File: src/rtl/memory_pkg.sv
// ============================================================================
// Module   : memory_pkg
// Brief    : Shared constants, types and helpers for the data memory.
// Revision : 1.0 - initial release
// ============================================================================
`default_nettype none

package memory_pkg;

  localparam int DATA_WIDTH_DEFAULT = 32;
  localparam int ADDR_WIDTH_DEFAULT = 8;

  // Byte-offset bits dropped to turn a byte address into a word index.
  localparam int WORD_OFFSET_BITS = 2;

  typedef logic [31:0] word_t;

  // Word index of a default-width byte address; the low offset bits are
  // discarded, so misaligned addresses align down to their containing word.
  function automatic logic [ADDR_WIDTH_DEFAULT-1:0] word_index(
    input logic [ADDR_WIDTH_DEFAULT-1:0] addr
  );
    return addr >> WORD_OFFSET_BITS;
  endfunction

endpackage : memory_pkg

`default_nettype wire

File: src/rtl/memory.sv
// ============================================================================
// Module   : memory
// Brief    : Byte-addressed, word-organised data memory (64 x 32 bits by
//            default) with synchronous writes and a one-cycle registered read.
//            Reset clears the read register and every stored word.
// Options  : MEMORY_WRITE_BYPASS_EN - when defined, a read and write to the
//            same word in one cycle returns the new write data (write-first);
//            otherwise the old stored word is returned (read-first).
// Revision : 1.0 - initial release
// ============================================================================
`default_nettype none

module memory
  import memory_pkg::*;
#(
  parameter int DATA_WIDTH = DATA_WIDTH_DEFAULT,
  parameter int ADDR_WIDTH = ADDR_WIDTH_DEFAULT
) (
  input  logic                  clock,
  input  logic                  reset,
  input  logic                  MemRead,
  input  logic                  MemWrite,
  input  logic [ADDR_WIDTH-1:0] Address,
  input  logic [DATA_WIDTH-1:0] MemWriteData,
  output logic [DATA_WIDTH-1:0] ReadData
);

  localparam int IDX_WIDTH = ADDR_WIDTH - WORD_OFFSET_BITS;
  localparam int WORDS     = 2 ** IDX_WIDTH;

  logic [DATA_WIDTH-1:0] mem_array [WORDS];
  logic [IDX_WIDTH-1:0]  word_idx;
  logic [DATA_WIDTH-1:0] read_next;

  // Address[1:0] is ignored: misaligned accesses silently hit the word below.
  assign word_idx = Address[ADDR_WIDTH-1:WORD_OFFSET_BITS];

  // Select what the read register loads: the stored word, or the incoming
  // write data when write-first forwarding is built in and a write is present
  // (the write and the read necessarily target the same word here).
  always_comb begin
    read_next = mem_array[word_idx];
`ifdef MEMORY_WRITE_BYPASS_EN
    if (MemWrite) begin
      read_next = MemWriteData;
    end
`else
    read_next = mem_array[word_idx];
`endif
  end

  // Storage array: reset clears every word and blocks any write that cycle.
  always_ff @(posedge clock) begin
    if (reset) begin
      for (int i = 0; i < WORDS; i++) begin
        mem_array[i] <= '0;
      end
    end else if (MemWrite) begin
      mem_array[word_idx] <= MemWriteData;
    end
  end

  // Read register: loads on a read strobe and otherwise holds its value.
  always_ff @(posedge clock) begin
    if (reset) begin
      ReadData <= '0;
    end else if (MemRead) begin
      ReadData <= read_next;
    end
  end

endmodule : memory

`default_nettype wire

File: config.mk
export PLATFORM = asap7
export DESIGN_NAME = memory
export DESIGN_NICKNAME = d
export VERILOG_FILES = /design/src/rtl/memory_pkg.sv /design/src/rtl/memory.sv
export SDC_FILE = /design/constraint.sdc
export NUM_CORES = 2
export LEC_CHECK = 0
export BUFFER_PORTS_ARGS = -buffer_cell BUFx2_ASAP7_75t_R
export CAP_MARGIN = 20
export CORE_MARGIN = 0.5
export CORE_UTILIZATION = 47
export CORNER = WC
export DETAILED_ROUTE_END_ITERATION = 10
export HOLD_SLACK_MARGIN = 15.0
export PLACE_DENSITY = 0.65
export REMOVE_ABC_BUFFERS = 1
export SYNTH_ARGS = -nofsm -noshare
export SYNTH_HDL_FRONTEND = slang
export SYNTH_SLANG_ARGS = --single-unit
File: constraint.sdc
# times in ps, capacitances in fF
create_clock -name clock -period 850 [get_ports clock]
set_clock_uncertainty 15 [all_clocks]
set_input_delay 127.5 -clock clock [delete_from_list [all_inputs] [get_ports clock]]
set_output_delay 127.5 -clock clock [all_outputs]
set_load 2 [all_outputs]
File: asap7_excerpts/config.mk
# Excerpt of asap7/config.mk
# A value set with ?= is a default, which the design's own settings replace.
export DONT_USE_CELLS          = *x1p*_ASAP7* *xp*_ASAP7*
export DONT_USE_CELLS          += SDF* ICG*
export IO_PLACER_H             ?= M4
export IO_PLACER_V             ?= M5
export PLACE_DENSITY ?= 0.60
export MIN_ROUTING_LAYER       ?= M2
export MIN_CLK_ROUTING_LAYER   ?= M4
export MAX_ROUTING_LAYER       ?= M7
File: asap7_excerpts/tech.lef
# Excerpt of asap7/lef/asap7_tech_1x_201209.lef
LAYER M2
  TYPE ROUTING ;
  DIRECTION HORIZONTAL ;
  WIDTH 0.018 ;
  PITCH 0.045 0.036 ;
END M2
LAYER M3
  TYPE ROUTING ;
  DIRECTION VERTICAL ;
  PITCH 0.036 ;
  WIDTH 0.018 ;
END M3
LAYER M4
  TYPE ROUTING ;
  DIRECTION HORIZONTAL ;
  PITCH 0.048 ;
  WIDTH 0.024 ;
END M4
LAYER M5
  TYPE ROUTING ;
  DIRECTION VERTICAL ;
  PITCH 0.048 ;
  WIDTH 0.024 ;
END M5
LAYER M6
  TYPE ROUTING ;
  DIRECTION HORIZONTAL ;
  PITCH 0.064 ;
  WIDTH 0.032 ;
END M6
LAYER M7
  TYPE ROUTING ;
  DIRECTION VERTICAL ;
  PITCH 0.064 ;
  WIDTH 0.032 ;
  TYPE ROUTING ;
  DIRECTION VERTICAL ;
END M7
# Excerpt of asap7/lef/asap7sc7p5t_28_R_1x_220121a.lef
SITE asap7sc7p5t
  CLASS CORE ;
  SIZE 0.054 BY 0.270 ;
END asap7sc7p5t
File: asap7_excerpts/setRC.tcl
# Excerpt of asap7/setRC.tcl
# kohm/um and fF/um, for estimates until the routed wires are extracted.
set_layer_rc -layer M2 -resistance 4.62311E-02 -capacitance 1.84542E-01
set_layer_rc -layer M3 -resistance 3.63251E-02 -capacitance 1.53955E-01
set_layer_rc -layer M4 -resistance 2.03083E-02 -capacitance 1.89434E-01
set_layer_rc -layer M5 -resistance 1.93005E-02 -capacitance 1.71593E-01
set_layer_rc -layer M6 -resistance 1.18619E-02 -capacitance 1.76146E-01
set_layer_rc -layer M7 -resistance 1.25311E-02 -capacitance 1.47030E-01
set_wire_rc -signal -resistance 3.23151E-02 -capacitance 1.73323E-01
set_wire_rc -clock -resistance 5.13971E-02 -capacitance 1.44549E-01
File: asap7_excerpts/cells.lib
/* Parts of the Liberty data used for synthesis and timing (excerpt, values as in the source).
   Cells: for some kinds of gate, the type with the most total area after synthesis. It also covers
   part of the worst setup path after layout. Some of that path's arcs have their delay table, with
   only the index points near the path's slews and loads. Where several tables fit an arc's edges,
   the slowest sets its delay; tables that set no delay on this path are left out. Units and nominal
   conditions, the same in each file, are given once. Other cells, attributes and tables are
   omitted. */
/* asap7/lib/NLDM/asap7sc7p5t_INVBUF_RVT_SS_nldm_220122.lib.gz */
library (asap7sc7p5t_INVBUF_RVT_SS_nldm_211120) {
  delay_model : table_lookup;
  capacitive_load_unit (1,ff);
  leakage_power_unit : "1pW";
  time_unit : "1ps";
  voltage_unit : "1V";
  input_threshold_pct_fall : 50;
  input_threshold_pct_rise : 50;
  nom_temperature : 100;
  nom_voltage : 0.63;
  output_threshold_pct_fall : 50;
  output_threshold_pct_rise : 50;
  slew_lower_threshold_pct_fall : 10;
  slew_lower_threshold_pct_rise : 10;
  slew_upper_threshold_pct_fall : 90;
  slew_upper_threshold_pct_rise : 90;
  operating_conditions (PVT_0P63V_100C) {
    process : 1;
    temperature : 100;
    voltage : 0.63;
  }
  lu_table_template (delay_template_7x7_x1) {
    variable_1 : input_net_transition;
    variable_2 : total_output_net_capacitance;
  }
  cell (BUFx2_ASAP7_75t_R) {
    area : 0.0729;
    leakage_power () {
      value : 1885.9;
    }
    pin (Y) {
      direction : output;
      function : "A";
    }
    pin (A) {
      direction : input;
      capacitance : 0.5065;
      rise_capacitance : 0.5065;
      fall_capacitance : 0.506375;
    }
  }
  cell (BUFx3_ASAP7_75t_R) {
    area : 0.08748;
    pin (Y) {
      direction : output;
      function : "A";
      timing () {
        related_pin : "A";
        timing_sense : positive_unate;
        timing_type : combinational;
        cell_rise (delay_template_7x7_x1) {
          index_1 ("80, 160, 320");
          index_2 ("11.52, 23.04");
          values ( \
            "67.0602, 91.8163", \
            "81.1013, 105.991", \
            "100.672, 125.284" \
          );
        }
      }
    }
    pin (A) {
      direction : input;
      capacitance : 0.587707;
      rise_capacitance : 0.587656;
      fall_capacitance : 0.587707;
    }
  }
  cell (BUFx8_ASAP7_75t_R) {
    area : 0.17496;
    pin (Y) {
      direction : output;
      function : "A";
      timing () {
        related_pin : "A";
        timing_sense : positive_unate;
        timing_type : combinational;
        cell_rise (delay_template_7x7_x1) {
          index_1 ("5, 10, 20");
          index_2 ("23.04, 46.08");
          values ( \
            "48.1572, 67.4744", \
            "49.9096, 69.2302", \
            "53.5536, 72.8739" \
          );
        }
      }
    }
    pin (A) {
      direction : input;
      capacitance : 0.795801;
      rise_capacitance : 0.795801;
      fall_capacitance : 0.795226;
    }
  }
  cell (INVx2_ASAP7_75t_R) {
    area : 0.05832;
    pin (Y) {
      direction : output;
      function : "!A";
      timing () {
        related_pin : "A";
        timing_sense : negative_unate;
        timing_type : combinational;
        cell_fall (delay_template_7x7_x1) {
          index_1 ("40, 80, 160, 320");
          index_2 ("11.52, 23.04, 46.08");
          values ( \
            "45.5291, 73.4547, 129.268", \
            "60.842, 88.9141, 143.928", \
            "84.1483, 119.386, 175.811", \
            "115.708, 165.692, 236.708" \
          );
        }
      }
    }
    pin (A) {
      direction : input;
      capacitance : 1.10936;
      rise_capacitance : 1.10936;
      fall_capacitance : 1.10765;
    }
  }
}
/* asap7/lib/NLDM/asap7sc7p5t_OA_RVT_SS_nldm_211120.lib.gz */
library (asap7sc7p5t_OA_RVT_SS_nldm_211120) {
  lu_table_template (delay_template_7x7_x1) {
    variable_1 : input_net_transition;
    variable_2 : total_output_net_capacitance;
  }
  cell (OA21x2_ASAP7_75t_R) {
    area : 0.10206;
    pin (Y) {
      direction : output;
      function : "(A1 * B) + (A2 * B)";
      timing () {
        related_pin : "B";
        timing_sense : positive_unate;
        timing_type : combinational;
        when : "(A1 * !A2)";
        cell_fall (delay_template_7x7_x1) {
          index_1 ("40, 80");
          index_2 ("1.44, 2.88, 5.76");
          values ( \
            "37.3183, 41.8519, 49.6834", \
            "47.5286, 52.336, 60.3197" \
          );
        }
      }
    }
    pin (A1) {
      direction : input;
      capacitance : 0.513005;
      rise_capacitance : 0.508331;
      fall_capacitance : 0.513005;
    }
    pin (A2) {
      direction : input;
      capacitance : 0.542924;
      rise_capacitance : 0.542924;
      fall_capacitance : 0.542145;
    }
    pin (B) {
      direction : input;
      capacitance : 0.531608;
      rise_capacitance : 0.531608;
      fall_capacitance : 0.525547;
    }
  }
  cell (OAI21x1_ASAP7_75t_R) {
    area : 0.11664;
    leakage_power () {
      value : 1909.21;
    }
    pin (Y) {
      direction : output;
      function : "(!A1 * !A2) + (!B)";
      timing () {
        related_pin : "B";
        timing_sense : negative_unate;
        timing_type : combinational;
        when : "(!A1 * A2)";
        cell_fall (delay_template_7x7_x1) {
          index_1 ("80, 160");
          index_2 ("0.72, 1.44");
          values ( \
            "27.8851, 33.9448", \
            "37.1255, 45.199" \
          );
        }
      }
    }
    pin (A1) {
      direction : input;
      capacitance : 1.02824;
      rise_capacitance : 1.02824;
      fall_capacitance : 1.01848;
    }
    pin (A2) {
      direction : input;
      capacitance : 0.874367;
      rise_capacitance : 0.874367;
      fall_capacitance : 0.872499;
    }
    pin (B) {
      direction : input;
      capacitance : 1.16756;
      rise_capacitance : 1.16664;
      fall_capacitance : 1.16756;
    }
  }
}
/* asap7/lib/NLDM/asap7sc7p5t_SEQ_RVT_SS_nldm_220123.lib */
library (asap7sc7p5t_SEQ_RVT_SS_nldm_220123) {
  cell (DFFHQNx1_ASAP7_75t_R) {
    area : 0.2916;
    leakage_power () {
      value : 3148.24;
    }
    pin (QN) {
      direction : output;
      function : "IQN";
    }
    pin (CLK) {
      direction : input;
      capacitance : 0.446638;
      rise_capacitance : 0.446567;
      fall_capacitance : 0.446638;
    }
    pin (D) {
      direction : input;
      capacitance : 0.524726;
      rise_capacitance : 0.524726;
      fall_capacitance : 0.518657;
    }
    ff (IQN,IQNN) {
      clocked_on : "CLK";
      next_state : "!D";
    }
  }
}
/* asap7/lib/NLDM/asap7sc7p5t_SIMPLE_RVT_SS_nldm_211120.lib.gz */
library (asap7sc7p5t_SIMPLE_RVT_SS_nldm_211120) {
  lu_table_template (delay_template_7x7_x1) {
    variable_1 : input_net_transition;
    variable_2 : total_output_net_capacitance;
  }
  cell (NAND2x1_ASAP7_75t_R) {
    area : 0.08748;
    pin (Y) {
      direction : output;
      function : "(!A) + (!B)";
      timing () {
        related_pin : "B";
        timing_sense : negative_unate;
        timing_type : combinational;
        cell_rise (delay_template_7x7_x1) {
          index_1 ("80, 160");
          index_2 ("1.44, 2.88, 5.76");
          values ( \
            "39.3122, 52.6255, 72.7843", \
            "53.0757, 71.5333, 99.1841" \
          );
        }
      }
    }
    pin (A) {
      direction : input;
      capacitance : 0.924899;
      rise_capacitance : 0.924899;
      fall_capacitance : 0.89242;
    }
    pin (B) {
      direction : input;
      capacitance : 0.924444;
      rise_capacitance : 0.924352;
      fall_capacitance : 0.924444;
    }
  }
  cell (OR3x1_ASAP7_75t_R) {
    area : 0.08748;
    pin (Y) {
      direction : output;
      function : "(A) + (B) + (C)";
      timing () {
        related_pin : "A";
        timing_sense : positive_unate;
        timing_type : combinational;
        cell_rise (delay_template_7x7_x1) {
          index_1 ("80, 160");
          index_2 ("11.52, 23.04");
          values ( \
            "107.098, 180.652", \
            "117.126, 190.811" \
          );
        }
      }
    }
    pin (A) {
      direction : input;
      capacitance : 0.549179;
      rise_capacitance : 0.549179;
      fall_capacitance : 0.548439;
    }
    pin (B) {
      direction : input;
      capacitance : 0.510903;
      rise_capacitance : 0.504309;
      fall_capacitance : 0.510903;
    }
    pin (C) {
      direction : input;
      capacitance : 0.511424;
      rise_capacitance : 0.50249;
      fall_capacitance : 0.511424;
    }
  }
}
== Cells and area after synthesis, for the excerpt's cell types ==
Cells by type
  DFFHQNx1: count 2080, total area 606.528 um2
  OAI21x1: count 2098, total area 244.711 um2
  OA21x2: count 2124, total area 216.775 um2
  BUFx2: count 1016, total area 74.066 um2
  OR3x1: count 295, total area 25.807 um2
  BUFx3: count 212, total area 18.546 um2
  NAND2x1: count 154, total area 13.472 um2
  INVx2: count 2, total area 0.117 um2
  types not in the excerpt (33): count 2064, total area 237.581 um2
  total: count 10045, total area 1437.603 um2

== Cell delays on the worst setup path of the routed design ==
Loads are pin plus wire capacitance. Wire resistance can move a delay away from a plain table lookup.
Start of the path
  kind: input to register
  input arrival: 127.5 ps
Arcs
  BUFx8: pins A->Y, edges rise->rise, input wire delay 0.1 ps, slew at the input 0.2 ps, load 37.22 fF, cell delay 44.1 ps
  INVx2: pins A->Y, edges rise->fall, input wire delay 32.0 ps, slew at the input 128.0 ps, load 12.73 fF, cell delay 76.3 ps
  NAND2x1: pins B->Y, edges fall->rise, input wire delay 0.9 ps, slew at the input 94.9 ps, load 5.56 fF, cell delay 75.7 ps
  BUFx3: pins A->Y, edges rise->rise, input wire delay 0.2 ps, slew at the input 100.6 ps, load 21.23 fF, cell delay 88.8 ps
  OR3x1: pins A->Y, edges rise->rise, input wire delay 3.4 ps, slew at the input 114.9 ps, load 15.67 fF, cell delay 135.8 ps
  BUFx3: pins A->Y, edges rise->rise, input wire delay 3.4 ps, slew at the input 240.6 ps, load 18.04 fF, cell delay 102.1 ps
  OAI21x1: pins B->Y, edges rise->fall, input wire delay 7.4 ps, slew at the input 102.7 ps, load 0.57 fF, cell delay 29.1 ps
  OA21x2: pins B->Y, edges fall->fall, input wire delay 0.0 ps, slew at the input 46.1 ps, load 0.76 fF, cell delay 36.7 ps
At the end point
  data arrival time: 763.6 ps
  required time: 966.6 ps
  path slack: 203.0 ps

==> results.py <==
metrics = {
    "sta": {
        "timing_hold_violations_final": 0,
        "maximum_clock_frequency_mhz": 1550,
        "pin_slew_with_the_least_headroom_to_its_limit_ps": 308,
        "unrepaired_setup_endpoints_after_global_routing": "no",
        "final.hold.worst_slack_ps": 39.2,
        "finalMaxSlewViolations": 0,
        "setup_violations": 0,
        "final_period_minus_worst_setup_slack_ps": 647,
        "timing.final.crit_share_pct": 76.1,
        "slew_headroom_pct": 3.77,
    },
    "critical_path": {
        "path_buf_inv": 4,
        "ff2ff_path_depth": 6,
        "critical_path_cell_sequence": "BUFx8 -> INVx2 -> NAND2x1 -> BUFx3 -> OR3x1 -> BUFx3 -> OAI21x1 -> OA21x2",
        "startpoint_type": "input port",
        "crit_type": "in -> reg",
        "critical-path-top-cell-by-count": "BUFx3_ASAP7_75t_R",
        "required_ps": 967,
        "source_of_the_worst_register_to_register_timing_path": "mem_array[15][18]",
        "critPathMaxStageDelay_ps": 136,
        "crit_arrival_ps": 764,
        "worst_path_max_delay_cell": "OR3x1_ASAP7_75t_R",
        "critical_path.max_fanout": 24,
        "critical_path.top_delay_family": "buffers and inverters",
        "worstSetupEndpointType": "register",
        "r2r_slack_ps": 401,
        "reg2reg_to": "ReadData[18]",
    },
    "logic_synthesis": {
        "synth.yosys.seq_area_share_pct": 42.2,
        "postSynthRegisterBits": 2080,
        "largest_family_of_logic_cells_by_synthesized_area": "compound AO/OA/AOI/OAI gates",
        "basic_gate_share_of_the_synthesized_area_counting_and_or_nand_and_nor_cells_pct": 5.49,
        "synth-adder-area-share_pct": 0,
        "post_synth_num_cell_types": 41,
        "synth-warning-count": 1,
        "synthesis.area_um2": 1440,
        "synth_compound_area_share_pct": 44.4,
        "synth-xor-area-share_pct": 0,
        "synth_cells": 10000,
        "syn_area_per_cell_um2": 0.143,
    },
    "final_layout": {
        "final-instance-count-excl-fill": 10200,
        "final_layout_size_suffix_gt1_share_pct": 38.4,
        "syn_to_final_growth_pct": 3.08,
        "diodes": 0,
        "num-nets-final": 9506,
    },
    "grt": {
        "grt_first_pass_wirelength_um": 62300,
        "globalRouteTotalUtil_pct": 16.8,
        "grt_remaining_overflow": 0,
        "first_global_vias": 86000,
        "grt_start_max_net_pins": 78,
    },
    "placed_design": {
        "gpl.final_weighted_congestion": 0.609,
        "portBuffers": 73,
        "dp.final_hpwl_um": 28900,
        "placed_instance_count": 9954,
    },
    "job": {
        "cap_viol_max_count": 0,
    },
    "drt": {
        "route.vias.total": 106000,
        "postRouteWirelength_um": 46100,
        "post_drt_via_cell_ratio": 10.4,
        "m2_length_um": 15700,
        "drt_pass1_iterations": 6,
        "route.detailed.drc": 0,
        "wl_per_cell_um": 4.53,
        "drt_iter0_markers": 2629,
        "ant_nets": 0,
        "m3_length_um": 22100,
        "wl_m4_um": 7000,
    },
    "floorplan": {
        "die-area_um2": 3170,
        "placeable_area_um2": 3040,
        "rows": 204,
        "die_h_um": 56.3,
        "pin_count": 76,
        "floorplan.initialDensity_pct": 47.2,
        "horizontal_die_dimension_um": 56.3,
    },
    "clock_tree": {
        "numCtsBuffers": 116,
        "clk-insertion-delay-late_ps": 159,
        "postCtsSetupBuffers": 0,
        "cts-htree-levels": 3,
        "cts_sinks": 2080,
        "clk_pin_slew_ps": 24,
        "clock-root-buffer": "BUFx16f_ASAP7_75t_R",
        "clock_tree.buffer_depth": 3,
        "tritoncts": "built",
    },
    "hold_path": {
        "holdCritPathClass": "in -> reg",
        "timing.hold.worst_path_depth": 2,
        "min-delay-start": "MemWriteData[22]",
        "hold_path_end": "mem_array[12][22]",
    },
    "run_status": {
        "result_of_the_run": "complete, no violations",
    },
    "power": {
        "powerDensity_nw_per_um2": 3310,
        "irDropWorstVdd_v": 0.00265,
        "p_leak_nw": 23000,
    },
}
[worst max-delay path by stage]
| stage | depth (start not counted) | slack [ps] | to | from |
|---|---|---|---|---|
| after global placement | 7 | 83 | mem_array[50][6] | reset |
| final | 8 | 203 | mem_array[50][22] | reset |
| after detailed placement | 7 | 86 | mem_array[50][30] | reset |
| after floorplan | 4 | -1276 | mem_array[12][0] | Address[4] |
| after global routing | 8 | 209 | mem_array[50][11] | reset |
| after CTS | 8 | 250 | mem_array[50][22] | reset |
[power by group]
part / switching (W) / total (W) / internal (W)
registers: 0.0000141 / 0.00233 / 0.00231
clock network: 0.000852 / 0.00221 / 0.00135
logic: 0.000253 / 0.000367 / 0.0000979
[cells in the final DEF, fill, tap and decap left out, drive strengths merged]
cell	netlist	final
AND2	177	177
AND3	23	23
AND4	19	19
AND5	2	2
AO21	173	173
AO211	5	5
AO22	12	12
AO221	118	118
AO222	19	19
AO31	43	43
AO32	35	35
AO33	20	20
AOI21	59	59
AOI211	1	1
AOI221	7	7
BUF	1274	760
CKINVDC	0	6
DFFHQN	2080	2080
INV	347	370
NAND2	159	159
NAND3	8	8
NOR2	30	30
NOR3	1	1
OA21	2124	2124
OA211	157	157
OA22	100	100
OA222	45	45
OA31	69	69
OA33	52	52
OAI21	2098	2098
OAI22	339	339
OR2	57	57
OR3	295	295
OR4	86	86
OR5	11	11
[layer usage]
| metal | up-vias | share of wire [%] | global-route usage [%] |
|---|---|---|---|
| M1 | 35000 | - | - |
| M3 | 8802 | 48 | 34.2 |
| M6 | 6 | 0.063 | 0.0590 |
| M7 | - | 0.063 | 0.0937 |
| M4 | 720 | 15 | 5.65 |
| M5 | 24 | 2.8 | 2.93 |
| M2 | 61300 | 34 | 39.2 |
[state kept, by name, indices dropped and copies added (netlist names)]
name,flops
mem_array,2048
ReadData,32
[final cells by class]
class / instances / area (µm²)
inverter: 347 / 15.4
multi-input combinational: 6344 / 717
timing repair buffer: 573 / 55.6
clock inverter: 29 / 4.58
clock buffer: 187 / 64.6
fill: 14000 / 1560
tap: 614 / 17.9
sequential: 2080 / 607
[stage by stage]
stage | cell area (µm²) | util [%] | setup slack, ps | setup TNS (ps) | power (W)
floorplan | 1340 | - | -1276 | -1278350 | 0.00258
global placement | 1410 | 46.4 | 82.8 | 0 | 0.00277
detailed placement | 1410 | 46.4 | 86.5 | 0 | 0.00277
CTS | 1480 | 48.7 | 250 | 0 | 0.00489
global route | 1480 | 48.7 | 209 | 0 | 0.00497
finish | 1480 | 48.7 | 203 | 0 | 0.00491
[cell usage after synthesis]
cell type / count / area (µm²)
OR5x1_ASAP7_75t_R: 11 / 1.28
AO22x1_ASAP7_75t_R: 12 / 1.57
BUFx2_ASAP7_75t_R: 1016 / 74.1
BUFx6f_ASAP7_75t_R: 26 / 3.79
OA21x2_ASAP7_75t_R: 2124 / 217
OR4x1_ASAP7_75t_R: 86 / 8.78
OR3x1_ASAP7_75t_R: 295 / 25.8
AND5x1_ASAP7_75t_R: 2 / 0.233
NAND3x1_ASAP7_75t_R: 8 / 1.28
AOI221x1_ASAP7_75t_R: 7 / 1.43
NAND2x1_ASAP7_75t_R: 154 / 13.5
NAND2x2_ASAP7_75t_R: 5 / 0.729
AO221x1_ASAP7_75t_R: 118 / 17.2
AO31x2_ASAP7_75t_R: 43 / 10.0
OA211x2_ASAP7_75t_R: 157 / 18.3
INVx1_ASAP7_75t_R: 345 / 15.1
AO222x2_ASAP7_75t_R: 19 / 3.32
NOR2x1_ASAP7_75t_R: 28 / 2.45
BUFx4_ASAP7_75t_R: 3 / 0.306
AO21x1_ASAP7_75t_R: 173 / 15.1
AOI211x1_ASAP7_75t_R: 1 / 0.175
OAI21x1_ASAP7_75t_R: 2098 / 245
DFFHQNx1_ASAP7_75t_R: 2080 / 607
AO33x2_ASAP7_75t_R: 20 / 2.92
AND4x1_ASAP7_75t_R: 19 / 1.94
OA22x2_ASAP7_75t_R: 100 / 14.6
BUFx4f_ASAP7_75t_R: 17 / 1.98
NOR2x2_ASAP7_75t_R: 2 / 0.292
BUFx3_ASAP7_75t_R: 212 / 18.5
OAI22x1_ASAP7_75t_R: 339 / 49.4
NOR3x1_ASAP7_75t_R: 1 / 0.160
OA222x2_ASAP7_75t_R: 45 / 7.87
AO32x1_ASAP7_75t_R: 35 / 4.08
INVx2_ASAP7_75t_R: 2 / 0.117
AOI21x1_ASAP7_75t_R: 59 / 6.88
AND2x2_ASAP7_75t_R: 177 / 15.5
AND3x1_ASAP7_75t_R: 23 / 2.01
AO211x2_ASAP7_75t_R: 5 / 1.17
OA31x2_ASAP7_75t_R: 69 / 15.1
OA33x2_ASAP7_75t_R: 52 / 7.58
OR2x2_ASAP7_75t_R: 57 / 4.99
[timing repair]
action | in CTS | in global routing
gates resized for setup | 0 | 0
endpoints found under the hold margin | 20 | 0
hold buffers | 2 | 0
[logic make-up after synthesis]
| group | after synthesis |
|---|---|
| buffers and inverters | 1621 |
| and+or+nand+nor | 868 |
| DFF | 2080 |
| AOI/OAI and AO/OA | 5476 |
Note: power is estimated with default switching activity, not from simulation.
